The PDK used here is IHP SG13G2 with a modified .lib file: the timing, capacitance and power values were changed, while the .lef, .gds and wire RC files are unchanged. All results below are for the modified .lib, and differ from what the original PDK gives.

**src/rtl/if_id_buf_pkg.sv**
```systemverilog
// Shared pipeline types for the IF/ID decoupling buffer: entry layout,
// datapath widths, bubble encoding and a saturating counter helper.
package if_id_buf_pkg;

   localparam int WORD      = 64;
   localparam int INST_SIZE = 32;
   localparam int PERF_W    = 32;

   typedef struct packed {
      logic [WORD-1:0]      pc;
      logic [WORD-1:0]      pc_incr;
      logic [INST_SIZE-1:0] inst;
   } if_id_entry_t;

   localparam logic [INST_SIZE-1:0] NOP_INST = 32'h0;

   function automatic logic [PERF_W-1:0] sat_inc(input logic [PERF_W-1:0] v);
      return (v == '1) ? v : v + PERF_W'(1);
   endfunction

endpackage

```
**src/rtl/if_id_fifo_ctrl.sv**
```systemverilog
// Pointer/occupancy control for the IF/ID buffer. Flush beats push and pop;
// readiness is derived from registered occupancy only, never from id_ready.
module if_id_fifo_ctrl
   import if_id_buf_pkg::*;
#(
   parameter  int DEPTH = 2,
   localparam int PW    = $clog2(DEPTH),
   localparam int CW    = PW + 1
) (
   input  logic          clk,
   input  logic          rst,
   input  logic          if_valid,
   input  logic          id_ready,
   input  logic          flush,
   output logic          if_ready,
   output logic          id_valid,
   output logic          push,
   output logic [PW-1:0] wr_ptr,
   output logic [PW-1:0] rd_ptr
);

   logic [PW-1:0] wr_ptr_q, wr_ptr_d;
   logic [PW-1:0] rd_ptr_q, rd_ptr_d;
   logic [CW-1:0] count_q,  count_d;
   logic          pop;

   assign if_ready = (count_q < CW'(DEPTH));
   assign id_valid = (count_q != '0);
   assign push     = if_valid & if_ready & ~flush;
   assign pop      = id_valid & id_ready & ~flush;
   assign wr_ptr   = wr_ptr_q;
   assign rd_ptr   = rd_ptr_q;

   always_comb begin
      wr_ptr_d = wr_ptr_q;
      rd_ptr_d = rd_ptr_q;
      count_d  = count_q;
      if (flush) begin
         wr_ptr_d = '0;
         rd_ptr_d = '0;
         count_d  = '0;
      end else begin
         // DEPTH is a power of two, so pointers wrap by natural overflow.
         if (push) wr_ptr_d = wr_ptr_q + PW'(1);
         if (pop)  rd_ptr_d = rd_ptr_q + PW'(1);
         case ({push, pop})
            2'b10:   count_d = count_q + CW'(1);
            2'b01:   count_d = count_q - CW'(1);
            default: count_d = count_q;
         endcase
      end
   end

   always_ff @(posedge clk or posedge rst) begin
      if (rst) begin
         wr_ptr_q <= '0;
         rd_ptr_q <= '0;
         count_q  <= '0;
      end else begin
         wr_ptr_q <= wr_ptr_d;
         rd_ptr_q <= rd_ptr_d;
         count_q  <= count_d;
      end
   end

endmodule

```
**src/rtl/if_id_buf.sv**
```systemverilog
// IF/ID decoupling FIFO with valid/ready toward ID and bubble-zeroed outputs.
// Optional performance counters are enabled by defining IF_ID_BUF_PERF_CNT_EN.
module if_id_buf
   import if_id_buf_pkg::*;
#(
   parameter  int DEPTH = 2,
   localparam int PW    = $clog2(DEPTH)
) (
   input  logic                 clk,
   input  logic                 rst,
   input  logic                 if_valid,
   output logic                 if_ready,
   input  logic [WORD-1:0]      if_pc,
   input  logic [WORD-1:0]      if_pc_incr,
   input  logic [INST_SIZE-1:0] if_inst,
   input  logic                 flush,
   output logic                 id_valid,
   input  logic                 id_ready,
   output logic [WORD-1:0]      id_pc,
   output logic [WORD-1:0]      id_pc_incr,
   output logic [INST_SIZE-1:0] id_inst
`ifdef IF_ID_BUF_PERF_CNT_EN
   ,
   output logic [PERF_W-1:0]    stall_cnt,
   output logic [PERF_W-1:0]    flush_cnt
`endif
);

   // Handshake: a transfer happens on a rising edge where valid and ready are
   // both high and flush is low; valid never depends on ready in either direction.

   logic          push;
   logic [PW-1:0] wr_ptr;
   logic [PW-1:0] rd_ptr;
   if_id_entry_t  mem_q [DEPTH];
   if_id_entry_t  head;

   if_id_fifo_ctrl #(.DEPTH(DEPTH)) u_ctrl (
      .clk      (clk),
      .rst      (rst),
      .if_valid (if_valid),
      .id_ready (id_ready),
      .flush    (flush),
      .if_ready (if_ready),
      .id_valid (id_valid),
      .push     (push),
      .wr_ptr   (wr_ptr),
      .rd_ptr   (rd_ptr)
   );

   // Storage carries no reset: occupancy alone decides what is visible.
   always_ff @(posedge clk) begin
      if (push) begin
         mem_q[wr_ptr] <= '{pc: if_pc, pc_incr: if_pc_incr, inst: if_inst};
      end
   end

   assign head       = mem_q[rd_ptr];
   assign id_pc      = id_valid ? head.pc      : '0;
   assign id_pc_incr = id_valid ? head.pc_incr : '0;
   assign id_inst    = id_valid ? head.inst    : NOP_INST;

`ifdef IF_ID_BUF_PERF_CNT_EN
   logic [PERF_W-1:0] stall_cnt_q, stall_cnt_d;
   logic [PERF_W-1:0] flush_cnt_q, flush_cnt_d;

   always_comb begin
      stall_cnt_d = stall_cnt_q;
      flush_cnt_d = flush_cnt_q;
      if ((id_valid & ~id_ready) | (if_valid & ~if_ready)) stall_cnt_d = sat_inc(stall_cnt_q);
      // Only flushes that actually discard something are counted.
      if (flush & (id_valid | if_valid)) flush_cnt_d = sat_inc(flush_cnt_q);
   end

   always_ff @(posedge clk or posedge rst) begin
      if (rst) begin
         stall_cnt_q <= '0;
         flush_cnt_q <= '0;
      end else begin
         stall_cnt_q <= stall_cnt_d;
         flush_cnt_q <= flush_cnt_d;
      end
   end

   assign stall_cnt = stall_cnt_q;
   assign flush_cnt = flush_cnt_q;
`else
   // Counters absent; the datapath above is unaffected.
`endif

endmodule

```
**config.mk**
```make
export PLATFORM = ihp-sg13g2
export DESIGN_NAME = if_id_buf
export DESIGN_NICKNAME = d
export VERILOG_FILES = /design/src/rtl/if_id_buf_pkg.sv /design/src/rtl/if_id_fifo_ctrl.sv /design/src/rtl/if_id_buf.sv
export SDC_FILE = /design/constraint.sdc
export NUM_CORES = 1
export LEC_CHECK = 0
export BUFFER_PORTS_ARGS = -buffer_cell sg13g2_buf_2
export CAP_MARGIN = 20
export CORE_MARGIN = 22
export CORE_UTILIZATION = 56
export DETAILED_ROUTE_END_ITERATION = 7
export GPL_TIMING_DRIVEN = 0
export LIB_FILES = /design/modified/sg13g2_stdcell_typ_1p20V_25C.lib
export PLACE_DENSITY_LB_ADDON = 0.1
export SKIP_CTS_REPAIR_TIMING = 1
export SLEW_MARGIN = 15
export SYNTH_ARGS = -nofsm -noshare
export SYNTH_HDL_FRONTEND = slang
export SYNTH_HIERARCHICAL = 1
export SYNTH_SLANG_ARGS = --single-unit
```
**constraint.sdc**
```tcl
create_clock -name clk -period 1.38 [get_ports clk]
set_input_delay 0.069 -clock clk [delete_from_list [all_inputs] [get_ports clk]]
set_output_delay 0.069 -clock clk [all_outputs]
set_load 0.1 [all_outputs]
```
**ihp-sg13g2_excerpts/config.mk**
```make
# From ihp-sg13g2/config.mk (excerpt)
# The design's config.mk overrides what is set with ?=.
export DONT_USE_CELLS += \
sg13g2_lgcp_1 \
sg13g2_sighold \
sg13g2_slgcp_1 \
sg13g2_dfrbp_2
export IO_PLACER_V ?= Metal2
export IO_PLACER_H ?= Metal3
export CORE_MARGIN ?= 17.5
export PLACE_DENSITY ?= 0.65
export MIN_ROUTING_LAYER    ?= Metal2
export MAX_ROUTING_LAYER    ?= Metal5
```
**ihp-sg13g2_excerpts/tech.lef**
```lef
# From ihp-sg13g2/lef/sg13g2_tech.lef (excerpt)
LAYER Metal2
  TYPE ROUTING ;
  DIRECTION VERTICAL ;
  PITCH 0.48 ;
  WIDTH 0.20 ;
END Metal2
LAYER Metal3
  TYPE ROUTING ;
  DIRECTION HORIZONTAL ;
  PITCH 0.42 ;
  WIDTH 0.20 ;
END Metal3
LAYER Metal4
  TYPE ROUTING ;
  DIRECTION VERTICAL ;
  PITCH 0.48 ;
  WIDTH 0.20 ;
END Metal4
LAYER Metal5
  TYPE ROUTING ;
  DIRECTION HORIZONTAL ;
  PITCH 0.42 ;
  WIDTH 0.20 ;
END Metal5
# From ihp-sg13g2/lef/sg13g2_stdcell.lef (excerpt)
SITE CoreSite
  CLASS CORE ;
  SIZE 0.48 BY 3.78 ;
END CoreSite
```
**ihp-sg13g2_excerpts/setRC.tcl**
```tcl
# From ihp-sg13g2/setRC.tcl (excerpt)
# kohm/um and pF/um, for estimates until the routed wires are extracted.
set_layer_rc -layer Metal2 -resistance 2.53519E-03 -capacitance 1.69121E-04
set_layer_rc -layer Metal3 -resistance 1.54329E-03 -capacitance 1.82832E-04
set_layer_rc -layer Metal4 -resistance 6.31424E-04 -capacitance 1.66454E-04
set_layer_rc -layer Metal5 -resistance 6.84051E-04 -capacitance 8.57431E-05
set_wire_rc -signal -resistance 2.07259E-03 -capacitance 1.73072E-04
set_wire_rc -clock -resistance 2.48603E-03 -capacitance 1.44812E-04
```
**ihp-sg13g2_excerpts/modified/cells.lib**
```liberty
/* modified .lib (not the original values) */
/* Excerpt of the modified library that the flow read. Cells: for some kinds of gate, the type with
   the most total area after synthesis of run 1. Some cells of the worst setup path after synthesis
   of run 1 are included. Some of that path's arcs have their delay table, with only the index
   points near the path's slews and loads. Further tables are examples, with their first few index
   points only. Other cells, attributes and tables are omitted. */
/* /design/modified/sg13g2_stdcell_typ_1p20V_25C.lib (modified) */
library (sg13g2_stdcell_typ_1p20V_25C) {
  delay_model : table_lookup;
  capacitive_load_unit (1,pf);
  leakage_power_unit : "1pW";
  time_unit : "1ns";
  voltage_unit : "1V";
  input_threshold_pct_fall : 50;
  input_threshold_pct_rise : 50;
  nom_voltage : 1.2;
  output_threshold_pct_fall : 50;
  output_threshold_pct_rise : 50;
  slew_lower_threshold_pct_fall : 20;
  slew_lower_threshold_pct_rise : 20;
  slew_upper_threshold_pct_fall : 80;
  slew_upper_threshold_pct_rise : 80;
  power_lut_template (POWER_7x7ds1) {
    variable_1 : input_transition_time;
    variable_2 : total_output_net_capacitance;
  }
  lu_table_template (TIMING_DELAY_7x7ds1) {
    variable_1 : input_net_transition;
    variable_2 : total_output_net_capacitance;
  }
  power_lut_template (passive_POWER_7x1ds1) {
    variable_1 : input_transition_time;
  }
  cell (sg13g2_a21oi_2) {
    area : 14.5152;
    cell_leakage_power : 201.472;
    pin (Y) {
      direction : "output";
      function : "!((A1*A2)+B1)";
      timing () {
        related_pin : "A1";
        timing_sense : negative_unate;
        timing_type : combinational;
        cell_rise (TIMING_DELAY_7x7ds1) {
          index_1 ("0.0186, 0.0966, 0.174");
          index_2 ("0.001, 0.0468, 0.078");
          values ( \
            "0.03159, 0.132105, 0.199061", \
            "0.0498004, 0.156061, 0.223358", \
            "0.0593773, 0.176136, 0.244279" \
          );
        }
      }
    }
    pin (A1) {
      direction : "input";
      capacitance : 0.00563865;
    }
    pin (A2) {
      direction : "input";
      capacitance : 0.00589787;
    }
    pin (B1) {
      direction : "input";
      capacitance : 0.00547091;
    }
  }
  cell (sg13g2_and2_1) {
    area : 9.072;
    cell_leakage_power : 130.73;
    pin (X) {
      direction : "output";
      function : "(A*B)";
      timing () {
        related_pin : "A";
        timing_sense : positive_unate;
        timing_type : combinational;
        cell_rise (TIMING_DELAY_7x7ds1) {
          index_1 ("0.0186, 0.0966, 0.174");
          index_2 ("0.0648, 0.108, 0.18");
          values ( \
            "0.305505, 0.451562, 0.694807", \
            "0.346063, 0.492039, 0.736017", \
            "0.373127, 0.519078, 0.762426" \
          );
        }
      }
      internal_power () {
        related_pin : "B";
        rise_power (POWER_7x7ds1) {
          index_1 ("0.0186, 0.0966, 0.174");
          index_2 ("0.001, 0.0234, 0.039");
          values ( \
            "0.00786682, 0.00827199, 0.00827436", \
            "0.00761862, 0.00798133, 0.00807831", \
            "0.00757341, 0.00787576, 0.00791075" \
          );
        }
      }
    }
    pin (A) {
      direction : "input";
      capacitance : 0.0022883;
    }
    pin (B) {
      direction : "input";
      capacitance : 0.00228251;
    }
  }
  cell (sg13g2_buf_4) {
    area : 14.5152;
    pin (X) {
      direction : "output";
      function : "A";
      timing () {
        related_pin : "A";
        timing_sense : positive_unate;
        timing_type : combinational;
        cell_rise (TIMING_DELAY_7x7ds1) {
          index_1 ("0.0186, 0.0966, 0.174");
          index_2 ("0.0936, 0.156, 0.2592");
          values ( \
            "0.143543, 0.186684, 0.257072", \
            "0.185567, 0.228484, 0.299022", \
            "0.216907, 0.259659, 0.329935" \
          );
        }
      }
    }
    pin (A) {
      direction : "input";
      capacitance : 0.00422045;
    }
  }
  cell (sg13g2_buf_8) {
    area : 23.5872;
    cell_leakage_power : 976.693;
    pin (X) {
      direction : "output";
      function : "A";
    }
    pin (A) {
      direction : "input";
      capacitance : 0.00976499;
    }
  }
  cell (sg13g2_dfrbpq_1) {
    area : 48.9888;
    cell_leakage_power : 393.097;
    pin (Q) {
      direction : "output";
      function : "IQ";
      timing () {
        related_pin : "CLK";
        timing_sense : non_unate;
        timing_type : rising_edge;
        cell_rise (TIMING_DELAY_7x7ds1) {
          index_1 ("0.0186, 0.0966");
          index_2 ("0.001, 0.0234");
          values ( \
            "0.176633, 0.250358", \
            "0.219088, 0.293463" \
          );
        }
      }
    }
    pin (CLK) {
      direction : "input";
      capacitance : 0.00265889;
      internal_power () {
        rise_power (passive_POWER_7x1ds1) {
          index_1 ("0.0186, 0.0966, 0.174");
          values ( \
            "0.0143608, 0.0138587, 0.013893" \
          );
        }
      }
    }
    pin (D) {
      direction : "input";
      capacitance : 0.00136284;
    }
    pin (RESET_B) {
      direction : "input";
      capacitance : 0.00488319;
    }
    ff (IQ,IQN) {
      clear : "RESET_B'";
      clocked_on : "CLK";
      next_state : "D";
    }
  }
  cell (sg13g2_inv_1) {
    area : 5.4432;
    cell_leakage_power : 52.9227;
    pin (Y) {
      direction : "output";
      function : "!(A)";
      timing () {
        related_pin : "A";
        timing_sense : negative_unate;
        timing_type : combinational;
        cell_rise (TIMING_DELAY_7x7ds1) {
          index_1 ("0.0186, 0.0966, 0.174");
          index_2 ("0.001, 0.0234, 0.039");
          values ( \
            "0.01748, 0.0721624, 0.108916", \
            "0.0338584, 0.108272, 0.146491", \
            "0.0420404, 0.136876, 0.179551" \
          );
        }
      }
    }
    pin (A) {
      direction : "input";
      capacitance : 0.00286745;
    }
  }
  cell (sg13g2_mux2_1) {
    area : 18.144;
    cell_leakage_power : 332.558;
    pin (X) {
      direction : "output";
      function : "(!S*A0)+(S*A1)";
      timing () {
        related_pin : "A0";
        timing_sense : positive_unate;
        timing_type : combinational;
        cell_rise (TIMING_DELAY_7x7ds1) {
          index_1 ("0.0186, 0.0966");
          index_2 ("0.001, 0.0234");
          values ( \
            "0.0676534, 0.128128", \
            "0.0980647, 0.158824" \
          );
        }
      }
      internal_power () {
        related_pin : "S";
        rise_power (POWER_7x7ds1) {
          index_1 ("0.0186, 0.0966, 0.174");
          index_2 ("0.001, 0.0234, 0.039");
          values ( \
            "0.0120721, 0.0125783, 0.0126149", \
            "0.0119506, 0.0124312, 0.0125088", \
            "0.0119091, 0.0122955, 0.0123774" \
          );
        }
      }
    }
    pin (A0) {
      direction : "input";
      capacitance : 0.00278055;
    }
    pin (A1) {
      direction : "input";
      capacitance : 0.00288461;
    }
    pin (S) {
      direction : "input";
      capacitance : 0.00505031;
    }
  }
  cell (sg13g2_nand2_1) {
    area : 7.2576;
    cell_leakage_power : 116.994;
    pin (Y) {
      direction : "output";
      function : "!(A*B)";
      timing () {
        related_pin : "A";
        timing_sense : negative_unate;
        timing_type : combinational;
        cell_rise (TIMING_DELAY_7x7ds1) {
          index_1 ("0.0186, 0.0966, 0.174");
          index_2 ("0.001, 0.0234");
          values ( \
            "0.0206734, 0.0790429", \
            "0.0397721, 0.117857", \
            "0.0493032, 0.14861" \
          );
        }
      }
    }
    pin (A) {
      direction : "input";
      capacitance : 0.00227988;
    }
    pin (B) {
      direction : "input";
      capacitance : 0.00235271;
    }
  }
  cell (sg13g2_nor2_1) {
    area : 7.2576;
    cell_leakage_power : 65.5096;
    pin (Y) {
      direction : "output";
      function : "!(A+B)";
      timing () {
        related_pin : "A";
        timing_sense : negative_unate;
        timing_type : combinational;
        cell_rise (TIMING_DELAY_7x7ds1) {
          index_1 ("0.0186, 0.0966");
          index_2 ("0.001, 0.0234");
          values ( \
            "0.0377531, 0.155625", \
            "0.0590495, 0.183636" \
          );
        }
      }
    }
    pin (A) {
      direction : "input";
      capacitance : 0.00264539;
    }
    pin (B) {
      direction : "input";
      capacitance : 0.00253958;
    }
  }
  cell (sg13g2_o21ai_1) {
    area : 9.072;
    cell_leakage_power : 92.4472;
    pin (Y) {
      direction : "output";
      function : "!((A1+A2)*B1)";
      timing () {
        related_pin : "A1";
        timing_sense : negative_unate;
        timing_type : combinational;
        cell_rise (TIMING_DELAY_7x7ds1) {
          index_1 ("0.0186, 0.0966");
          index_2 ("0.001, 0.0234, 0.039");
          values ( \
            "0.0808782, 0.270589, 0.400491", \
            "0.115371, 0.309799, 0.440043" \
          );
        }
      }
    }
    pin (A1) {
      direction : "input";
      capacitance : 0.00279839;
    }
    pin (A2) {
      direction : "input";
      capacitance : 0.0027727;
    }
    pin (B1) {
      direction : "input";
      capacitance : 0.00266399;
    }
  }
  cell (sg13g2_or2_2) {
    area : 10.8864;
    cell_leakage_power : 173.163;
    pin (X) {
      direction : "output";
      function : "(A+B)";
      timing () {
        related_pin : "B";
        timing_sense : positive_unate;
        timing_type : combinational;
        cell_rise (TIMING_DELAY_7x7ds1) {
          index_1 ("0.0186, 0.0966, 0.174");
          index_2 ("0.078, 0.1296");
          values ( \
            "0.145382, 0.204213", \
            "0.178758, 0.237422", \
            "0.201926, 0.260537" \
          );
        }
      }
    }
    pin (A) {
      direction : "input";
      capacitance : 0.00184207;
    }
    pin (B) {
      direction : "input";
      capacitance : 0.00171272;
    }
  }
  cell (sg13g2_tiehi) {
    area : 7.2576;
    cell_leakage_power : 73.1633;
    pin (L_HI) {
      direction : "output";
      function : "1";
    }
  }
  cell (sg13g2_xor2_1) {
    area : 14.5152;
    cell_leakage_power : 170.032;
    pin (X) {
      direction : "output";
      function : "(A^B)";
      timing () {
        related_pin : "A";
        timing_sense : non_unate;
        timing_type : combinational;
        cell_rise (TIMING_DELAY_7x7ds1) {
          index_1 ("0.0186, 0.0966, 0.174");
          index_2 ("0.001, 0.0234, 0.039");
          values ( \
            "0.0399338, 0.129654, 0.191102", \
            "0.0593909, 0.152162, 0.21381", \
            "0.071298, 0.171108, 0.233273" \
          );
        }
      }
    }
    pin (A) {
      direction : "input";
      capacitance : 0.00488348;
    }
    pin (B) {
      direction : "input";
      capacitance : 0.00436527;
    }
  }
}
```
# results with the modified .lib
* Word-level counts from Yosys, hierarchy flattened
Memories as Yosys holds them, arrays and structs flattened.
Cells that the tools add are included.
** Storage, ports and cells
- Flip-flop bits (word level) :: 4
- Bits in writable memories :: 320
- Input port bits :: 165
- Output and inout port bits :: 162
- Memories :: 1
** Cells by class
- $add $sub $neg :: 4
- Order comparisons :: 1
- Equality and inequality tests :: 2
- Muxes and demuxes :: 11
- Bitwise gates (word level) :: 5
- Reduce and logical (&&, ||, !) cells :: 4
** Memory list
- mem_q :: words 2, width 160, read ports 1, clocked after Yosys merged registers in 0, write ports 1, line if_id_buf.sv:35 : if_id_entry_t mem_q [DEPTH];
** Operators by type and width (count)
- 64-bit two-way mux :: 2
- 32-bit two-way mux :: 1
- 1-bit two-way mux :: 6
- 2-bit nonzero test :: 3
- 1-bit AND :: 4
- 2-bit one-hot mux with 2 select lines :: 1
- 3-bit nonzero test :: 1
- 1-bit adder, second input constant :: 2
- 2-bit by 1-bit adder with 2-bit output, second input constant :: 1
- 2-bit by 1-bit == test with 1-bit output, second input constant :: 1
- 2-bit == test, second input constant :: 1
- 2-bit < comparator, second input constant :: 1
- 2-bit two-way mux :: 1
- 2-bit by 1-bit subtractor with 2-bit output, second input constant :: 1
- 1-bit NOT :: 1

* Logic depth before layout (Yosys ltp)
Gate-level depths: netlist of run 1.
- Word-level depth :: 6
- Depth in mapped cells :: 7
- Depth with buffers taken out :: 4

* By module
Netlist of run 1, hierarchy kept.
** By module, submodules not included
- if_id_buf :: instances 1, cells each 1035, area each 27566.2 sq um, seq. area each 15676.4 sq um
- if_id_fifo_ctrl :: instances 1, cells each 24, area each 393.7 sq um, seq. area each 196.0 sq um

* Worst setup path after synthesis of run 1
OpenSTA, ideal clock, no wires.
- Path kind :: register -> output
- Start :: register u_ctrl.count_q[1]
- End :: output port id_inst[0]
- Arrival time :: 1.246 ns
- Data required time :: 1.311 ns
- Setup slack :: 0.065 ns
- Cell stages (with the launch flop) :: 6
- Cells stage by stage :: dfrbpq_1 or2_2 buf_8 buf_4 buf_8 and2_1
** Between the ends
- Longest elaborated chain between the ends :: 2
** RTL lines
- start, declared :: line if_id_fifo_ctrl.sv:24 : logic [CW-1:0] count_q, count_d;
- start signal, assigned :: line if_id_fifo_ctrl.sv:62 : count_q <= count_d;
- 2-bit nonzero test :: line if_id_fifo_ctrl.sv:28 : assign id_valid = (count_q != '0);
- via id_valid :: line if_id_buf.sv:17 : output logic id_valid,
- 32-bit two-way mux :: line if_id_buf.sv:61 : assign id_inst = id_valid ? head.inst : NOP_INST;
- end, declared :: line if_id_buf.sv:21 : output logic [INST_SIZE-1:0] id_inst
The timed path passes the listed nets, and every way through them passes these cells.

* Worst setup path in the final report of run 1
- Start :: register u_ctrl.count_q[1]
- End :: output port id_inst[1]
** Between the ends
- Longest elaborated chain between the ends :: 2
** RTL lines (line)
- 2-bit nonzero test :: if_id_fifo_ctrl.sv:28
- 32-bit two-way mux :: if_id_buf.sv:61
No other way between the ends.

* Cells and area after synthesis of run 1, for the excerpt's cell types
** Cells by type
- dfrbpq_1 :: count 324, total area 15872.4 sq um
- mux2_1 :: count 481, total area 8727.3 sq um
- and2_1 :: count 160, total area 1451.5 sq um
- buf_8 :: count 40, total area 943.5 sq um
- buf_4 :: count 8, total area 116.1 sq um
- xor2_1 :: count 2, total area 29.0 sq um
- nand2_1 :: count 3, total area 21.8 sq um
- nor2_1 :: count 3, total area 21.8 sq um
- o21ai_1 :: count 2, total area 18.1 sq um
- inv_1 :: count 3, total area 16.3 sq um
- a21oi_2 :: count 1, total area 14.5 sq um
- or2_2 :: count 1, total area 10.9 sq um
- tiehi :: count 1, total area 7.3 sq um
- other types (9) :: count 30, total area 709.4 sq um
- all cells :: count 1059, total area 27959.9 sq um

* Worst setup path after synthesis of run 1, arc by arc
OpenSTA, ideal clock, no wires.
** Launch
- Path kind :: register -> output
- Launch clock arrival :: 0.0000 ns
** Arc by arc
- dfrbpq_1 :: arc CLK -> Q, edge in and out rise -> rise, input transition 0.0000 ns, output load 0.0169 pF, cell delay 0.2186 ns, arrival at the output 0.2186 ns
- or2_2 :: arc B -> X, edge in and out rise -> rise, input transition 0.0882 ns, output load 0.1099 pF, cell delay 0.2115 ns, arrival at the output 0.4301 ns
- buf_8 :: arc A -> X, edge in and out rise -> rise, input transition 0.1896 ns, output load 0.0201 pF, cell delay 0.1271 ns, arrival at the output 0.5572 ns
- buf_4 :: arc A -> X, edge in and out rise -> rise, input transition 0.0311 ns, output load 0.0993 pF, cell delay 0.1542 ns, arrival at the output 0.7114 ns
- buf_8 :: arc A -> X, edge in and out rise -> rise, input transition 0.1104 ns, output load 0.0229 pF, cell delay 0.1047 ns, arrival at the output 0.8160 ns
- and2_1 :: arc A -> X, edge in and out rise -> rise, input transition 0.0286 ns, output load 0.1000 pF, cell delay 0.4297 ns, arrival at the output 1.2457 ns
** End of the path
- Arrival time :: 1.2457 ns
- Data required time :: 1.3110 ns
- Setup slack :: 0.0653 ns

# results with the modified .lib
==> results.cfg, run 1 <==
[finish]
area_growth_syn_to_layout_pct = 53.9
fillers = 1211
final_util_pct = 87.9
n_antenna_cell = 0
seq_area_sq_um = 15900
multi_input_area_sq_um = 10500
final_cell_area_sq_um = 43000
final_common_cell = mux2_1
final_cell_mix = 481 x mux2_1, 321 x dfrbpq_1, 320 x tiehi
layout-drive-gt1-share_pct = 29.5
finalNonFillerCells = 2016
layout.nets = 2175

[power_and_ir_drop]
p_seq_share_pct = 50.1
p_comb_share_pct = 24.4
p_int_w = 0.0357
leakagePower_nw = 1190
p_sw_w = 0.00816
clock_power_share_pct = 25.5
power_density_nw_per_um2 = 1020
power_w = 0.0438
vdd_ir_drop_max_uv = 10800
swShare_pct = 18.6

[cts]
cts_buffer_depth = 3
path_clk_slew_ps = 30
clock_sinks = 324
cts_made_buffers = 50
cts_root_buf = buf_8
insertion_delay_ps = 320
htree_levels = 3
cts_tree = done

[critical_path]
path_cells = or2_2 > buf_8 > buf_16 > buf_16 > buf_4 > buf_16 > buf_16 > and2_2 > buf_8
cp_max_fo = 8
path_buf_inv = 7
start_kind = register
cp_slowest_cell = dfrbpq_2
critPathCaptureType = output port
cpPeakStageDelay_ps = 220
required_ps = 1310
crit_type = register to output port
r2r_slack_ps = -30
crit_family = buffers and inverters
crit_top_cell = buf_16
crit_arrival_ps = 1420

[place]
gp_congestion = 0.590
place_ws_ps = -864
placed_area_sq_um = 33700
hpwlAfterDp_mm = 43.8
dp.cells = 1771
io_buffers = 326

[yosys]
yosysUniqueCellTypes = 22
yosysSeqAreaShare_pct = 56.8
avgSynthCellArea_sq_um = 26.4
ys_warn_count = 4
netlist_area_sq_um = 28000
ys_ff_latch = 324
synth_cells = 1059

[die]
ioPinCount = 327
dieWidth_um = 267
std_cell_rows = 58
nWellTaps = 0
fp.dieH_um = 267
die-area_sq_um = 71500
initial_core_util_pct = 57.1
core_area_sq_um = 48900

[drt]
drc = 0
drt-initial-drc-count = 611
drt-vias-per-instance = 5.43
dr.pass1.iters = 4
ant_nets = 0
wl_per_cell_um = 33.2
wl_mm = 67.0
num_vias = 10900

[sta]
fin_ws_ps = -104
slew_headroom_pct = 89.0
period_needed_ps = 1480
clock.fmax_ghz = 0.674
fin_crit_sh_pct = 108
finalSetupViolCount = 150
drv_fanout = 0
grt_setup_unrepaired = yes
fin_skew_ps = 7.10
tightest_slew_ps = 275
drv_slew = 0
final-hold-violation-count = 0

[grt]
grt_pass1_vias = 10600
grtUsageTotal_pct = 9.82
grt_antenna_before_repair = 0
grt_max_degree = 11
grt_overflow = 0
grt_first_pass_wirelength_mm = 80.5

[run_status]
status = complete, but fails checks
violations = negative setup slack

[hold_path]
hold_class = input pin to register

[job]
max_cap_viol_count = 0
## final timing paths
check                                  start                end  depth (start not counted)
max                        u_ctrl/count_q[1]         id_inst[1]                          9
min                                 if_valid      u_ctrl/wr_ptr                          5
max reg2reg                u_ctrl/count_q[1]      mem_q[0][148]                         11
min reg2reg                    mem_q[1][156]      mem_q[1][156]                          1
max in group asynchronous                rst  u_ctrl/count_q[1]                          2
min in group asynchronous                rst      u_ctrl/rd_ptr                          2
## tightest hold or removal path, stage by stage
cell,delay (ps)
buf_2,60
nand2b_2,40
buf_1,70
xor2_1,50
nor2_1,30
## cell families (layout without fill, tap and decap cells)
group / count (synthesis) / count (layout) / synth area share [%]
AOI/OAI and AO/OA: 5 / 5 / 0.195
xor gates and xnor gates: 2 / 2 / 0.104
buffers and inverters: 75 / 713 / 6.15
DFF: 324 / 324 / 56.8
muxes: 481 / 481 / 31.2
other: 1 / 320 / 0.0260
and+or+nand+nor: 171 / 171 / 5.55
## Yosys cell counts
master | number | share of area, %
buf_8 | 40 | 3.4
mux2_1 | 481 | 31
a21oi_2 | 1 | 0.052
buf_4 | 8 | 0.42
nand2_1 | 3 | 0.078
nor2b_2 | 1 | 0.045
buf_16 | 12 | 1.9
a21oi_1 | 1 | 0.032
nor2b_1 | 1 | 0.032
dfrbpq_1 | 324 | 57
buf_2 | 6 | 0.19
or2_2 | 1 | 0.039
a21o_1 | 1 | 0.045
nor2_1 | 3 | 0.078
and2_1 | 160 | 5.2
buf_1 | 6 | 0.16
nand2b_1 | 1 | 0.032
inv_1 | 3 | 0.058
xor2_1 | 2 | 0.10
tiehi | 1 | 0.026
nand2b_2 | 1 | 0.052
o21ai_1 | 2 | 0.065
## state kept, by name, summed over array words and instances (netlist names)
signal / count
mem_q: 320
u_ctrl/count_q: 2
u_ctrl/rd_ptr: 1
u_ctrl/wr_ptr: 1
## cell type report
cell class	count	area share, %
multi-input combinational	659	24.3
clock buffer	57	5.55
clock inverter	1	0.0253
sequential	324	36.9
inverter	3	0.0379
tie	320	5.40
timing repair buffer	582	23.2
buffer	70	4.52
## stage by stage
stage | TNS [ps] | hold WS (ps)
after global placement | 0 | 217
after global routing | -18350 | 14.4
after detailed placement | -135590 | 216
after CTS | -185820 | -134
final | -4030 | 33.0
after floorplan | 0 | 119
## power by group through the flow
stage | Clock, W | Combinational (W) | Sequential (W)
2_1_floorplan | 0 | 0.00629 | 0.0216
3_3_place_gp | 0 | 0.00762 | 0.0219
3_5_place_dp | 0 | 0.00785 | 0.0220
4_1_cts | 0.0112 | 0.00789 | 0.0219
5_1_grt | 0.0115 | 0.0111 | 0.0222
6_report | 0.0112 | 0.0107 | 0.0220
## metal layers
metal | GRT usage (%) | up-vias | wire (um)
Metal1 | - | 5564 | -
Metal2 | 24.7 | 5193 | 39700
Metal3 | 15.5 | 178 | 25900
Metal4 | 0 | 2 | 1420
Metal5 | 0 | - | 4
(Power assumes the default switching activity.)
==> inputs of run 2 (changes only) <==
- clock period: 1.38 -> 1.7 ns (I/O delays scaled with it)
# results with the modified .lib
==> run 2 against run 1 <==
Against the previous run: the flow now finishes without violations; worst hold slack gained 19 ps; flip-flop and latch count is the same; first-iteration DRC count shrank 30%; global-route usage is the same; critical path type unchanged; critical endpoint is now id_inst[12]; largest power group unchanged; highest routed layer is now Metal4.
==> results.cfg, run 2 (synthesis gave the netlist of run 1 again) <==
[sta]
fin_crit_sh_pct = 96.9
drv_fanout = 0
slew_headroom_pct = 88.3
drv_slew = 0
finalSetupViolCount = 0
final-hold-violation-count = 0
period_needed_ps = 1650
fin_skew_ps = 8.64
tightest_slew_ps = 292
hold_slack_ps = 52.2
clock.fmax_ghz = 0.607

[die]
core_area_sq_um = 48900
die-area_sq_um = 71500
std_cell_rows = 58
ioPinCount = 327
initial_core_util_pct = 57.1
dieWidth_um = 267
nWellTaps = 0
fp.dieH_um = 267

[grt]
grt_antenna_before_repair = 0
grt_pass1_vias = 10600
grt_overflow = 0
grt_max_degree = 11
grt_first_pass_wirelength_mm = 80.5
grtUsageTotal_pct = 9.82

[drt]
wl_per_cell_um = 29.9
num_vias = 10300
drc = 0
drt-vias-per-instance = 5.15
wl_mm = 59.7
routed-wl-metal3_mm = 24.5
dr.pass1.iters = 4
drt-metal2-wl_mm = 34.3
ant_nets = 0
wl_metal4_um = 871
drt-initial-drc-count = 427

[critical_path]
critPathCaptureType = output port
path_cells = buf_8 > buf_16 > buf_8 > buf_8 > buf_2 > mux2_1 > and2_1 > buf_2
crit_arrival_ps = 1560
cp_max_fo = 8
crit_top_cell = buf_8
cp_slowest_cell = dfrbpq_1
ff2ff_path_depth = 9
crit_family = buffers and inverters
required_ps = 1620
cpPeakStageDelay_ps = 230
worst_r2r_endpoint = mem_q[0][113]
r2r_slack_ps = 80
start_kind = register
crit_type = register to output port
r2r-start = u_ctrl/count_q[1]
path_buf_inv = 6

[place]
hpwlAfterDp_mm = 43.8
placed_area_sq_um = 33700
gp_congestion = 0.590
io_buffers = 326

[hold_path]
hold_class = input pin to asynchronous set/reset pin

[cts]
clock_sinks = 324
insertion_delay_ps = 320
cts_tree = done
htree_levels = 3
cts_made_buffers = 50
path_clk_slew_ps = 30
cts_buffer_depth = 3
cts_root_buf = buf_8

[finish]
largest_reg_flops = 320
biggestRegsByFlops = mem_q (320), u_ctrl/count_q (2)
n_antenna_cell = 0
layout.nets = 2153
area_growth_syn_to_layout_pct = 41.5
layout-drive-gt1-share_pct = 24.8
final_cell_area_sq_um = 39600
final_cell_mix = 481 x mux2_1, 323 x dfrbpq_1, 320 x tiehi
fillers = 1647
regMostFlops = mem_q
final_common_cell = mux2_1

[power_and_ir_drop]
power_density_nw_per_um2 = 857
leakagePower_nw = 1240
vdd_ir_drop_max_uv = 13700

[job]
max_cap_viol_count = 0

[run_status]
status = finished clean
[run 2: final cells by class]
class / instances / area [sq um] / area share (%)
Inverter: 3 / 16.3 / 0.0413
Buffer: 72 / 1700 / 4.30
Clock buffer: 57 / 2390 / 6.04
Timing Repair Buffer: 558 / 6880 / 17.4
Tie cell: 320 / 2320 / 5.87
Clock inverter: 1 / 10.9 / 0.0275
Multi-Input combinational cell: 659 / 10400 / 26.2
Sequential cell: 324 / 15900 / 40.1
[run 2: through the flow]
stage | std cells | power, W | utilization, % | worst slack, ps | TNS, ps
floorplan | 1378 | 0.0227 | - | 369 | 0
global placement | 1704 | 0.0239 | 67.9 | 444 | 0
detailed placement | 1771 | 0.0242 | 68.9 | -544 | -57440
CTS | 1829 | 0.0332 | 73.8 | -565 | -94930
global route | 1994 | 0.0347 | 80.9 | -28.2 | -243
finish | 1994 | 0.0339 | 80.9 | 52.6 | 0
[run 2: where the power goes]
group          internal, W  switching [W]
combinational      0.00396        0.00316
sequential          0.0170       0.000737
clock              0.00670        0.00234
[run 2: how the worst max path moves through the flow]
stage	startpoint	endpoint	slack (ps)	cells after the start
2_1_floorplan	u_ctrl/count_q[1]	id_inst[0]	370	5
3_3_place_gp	u_ctrl/count_q[1]	id_pc_incr[57]	440	6
3_5_place_dp	u_ctrl/count_q[1]	mem_q[0][135]	-540	9
4_1_cts	u_ctrl/count_q[1]	mem_q[0][120]	-570	9
5_1_grt	u_ctrl/count_q[0]	id_pc_incr[5]	-30	8
6_report	u_ctrl/rd_ptr	id_inst[12]	50	8
[run 2: metal layers]
metal	track usage, %	up-vias	share of wire, %
Metal5	0	-	0
Metal4	0	0	1.5
Metal3	15.5	117	41
Metal2	24.7	4629	57
Metal1	-	5517	-
==> inputs of run 3 (changes only) <==
- CORE_MARGIN: 22 -> 20
# results with the modified .lib
==> run 3 against run 2 <==
Against the previous run: clock skew down 1.9 ps; core utilization hardly changed; first-iteration DRC count rose by 5.9%; flip-flop and latch count unchanged; setup slack better by 40 ps; via count down 0.33%; register-to-register slack improved by 40 ps; final area about the same; largest power group unchanged; critical path depth decreased by 1; fmax increased by 2.5%; sequential share of layout area about the same; global-route usage rose by 0.28 points.
==> results.cfg, run 3 (synthesis gave the netlist of run 1 again) <==
[run_status]
status = finished clean

[die]
initial_core_util_pct = 57.1
std_cell_rows = 58
core_area_sq_um = 48900
dieWidth_um = 263
die-area_sq_um = 69400
nWellTaps = 0
ioPinCount = 327
fp.dieH_um = 263

[power_and_ir_drop]
p_sw_w = 0.00621
clock_power_share_pct = 26.7
p_comb_share_pct = 20.9
leakagePower_nw = 1250
power_density_nw_per_um2 = 856
power_w = 0.0339
p_seq_share_pct = 52.4
p_int_w = 0.0277
swShare_pct = 18.3
vdd_ir_drop_max_uv = 10800

[critical_path]
critPathCaptureType = output port
r2r-start = u_ctrl/count_q[1]
crit_type = register to output port
r2r_slack_ps = 120
crit_arrival_ps = 1520
startpoint = u_ctrl/count_q[0]
ff2ff_path_depth = 9
endpoint = id_inst[27]
worst_r2r_endpoint = mem_q[1][107]
cp_max_fo = 8
required_ps = 1620
start_kind = register

[finish]
area_growth_syn_to_layout_pct = 41.5
final_cell_mix = 481 x mux2_1, 322 x dfrbpq_1, 320 x tiehi
largest_reg_flops = 320
n_antenna_cell = 0
final_common_cell = mux2_1
biggestRegsByFlops = mem_q (320), u_ctrl/count_q (2)
regMostFlops = mem_q
final_cell_area_sq_um = 39600
layout-drive-gt1-share_pct = 24.9
layout.nets = 2156

[drt]
wl_per_cell_um = 29.7
dr.pass1.iters = 4
drt-metal2-wl_mm = 33.7
drt-initial-drc-count = 452
ant_nets = 0
drc = 0
drt-vias-per-instance = 5.12
wl_metal4_um = 652
num_vias = 10200
routed-wl-metal3_mm = 25.0
wl_mm = 59.4

[cts]
cts_made_buffers = 50
cts_tree = done
path_clk_slew_ps = 20
cts_buffer_depth = 3
htree_levels = 3
insertion_delay_ps = 330
cts_root_buf = buf_8
clock_sinks = 324

[grt]
grt_max_degree = 9
grt_first_pass_wirelength_mm = 79.8
grtUsageTotal_pct = 10.1
grt_antenna_before_repair = 0
grt_pass1_vias = 10700
grt_overflow = 0

[sta]
fin_crit_sh_pct = 94.6
final-hold-violation-count = 0
finalSetupViolCount = 0
clock.fmax_ghz = 0.622
tns_ps = 0
slew_headroom_pct = 88.5
drv_fanout = 0
fin_skew_ps = 6.79
period_needed_ps = 1610
fin_ws_ps = 92.3
hold_slack_ps = 53.5
drv_slew = 0
tightest_slew_ps = 288

[place]
hpwlAfterDp_mm = 43.4
gp_congestion = 0.556
place_ws_ps = -525
io_buffers = 326
placed_area_sq_um = 33700

[job]
max_cap_viol_count = 0

[hold_path]
hold_class = input pin to asynchronous set/reset pin
## run 3: changes by cell type in the layout (fill, tap and decap cells not counted), sizes merged
| cell | delta |
|---|---|
| buf | +3 |
## run 3: through the flow
step	cells	util [%]
after floorplan	1378	-
after global placement	1704	67.9
after detailed placement	1772	68.9
after CTS	1830	73.8
after global routing	1997	80.8
final	1997	80.8
## run 3: critical path, stage by stage (launching register included)
cell      delay [ps]
dfrbpq_2         230
or2_2             90
buf_8             80
buf_4            130
buf_8             90
buf_1            150
and2_1           170
buf_2            230
## run 3: metal layers
| layer | vias to the layer above | share of wire, % | global-route usage (%) |
|---|---|---|---|
| Metal4 | 0 | 1.1 | 0.0877 |
| Metal2 | 4625 | 57 | 25.1 |
| Metal1 | 5521 | - | - |
| Metal5 | - | 0 | 0 |
| Metal3 | 83 | 42 | 16.2 |
## run 3: final cells by class
type,count,area [sq um]
timing repair buffer,561,6850
inverter,3,16.3
tie,320,2320
multi-input combinational,659,10400
clock buffer,57,2390
buffer,72,1700
fill,1605,9380
clock inverter,1,10.9
sequential,324,15900
## run 3: power groups by stage
stage	clock [W]	sequential (W)	combinational (W)
2_1_floorplan	0	0.0176	0.00511
3_3_place_gp	0	0.0177	0.00617
3_5_place_dp	0	0.0178	0.00635
4_1_cts	0.00909	0.0177	0.00639
5_1_grt	0.00935	0.0179	0.00739
6_report	0.00904	0.0178	0.00708
## run 3: how the worst min path moves through the flow
stage,cells past startpoint,endpoint
2_1_floorplan,1,u_ctrl/count_q[0]
3_5_place_dp,2,u_ctrl/count_q[0]
5_1_grt,2,u_ctrl/rd_ptr
4_1_cts,2,u_ctrl/count_q[0]
6_report,2,u_ctrl/count_q[0]
3_3_place_gp,2,u_ctrl/count_q[0]
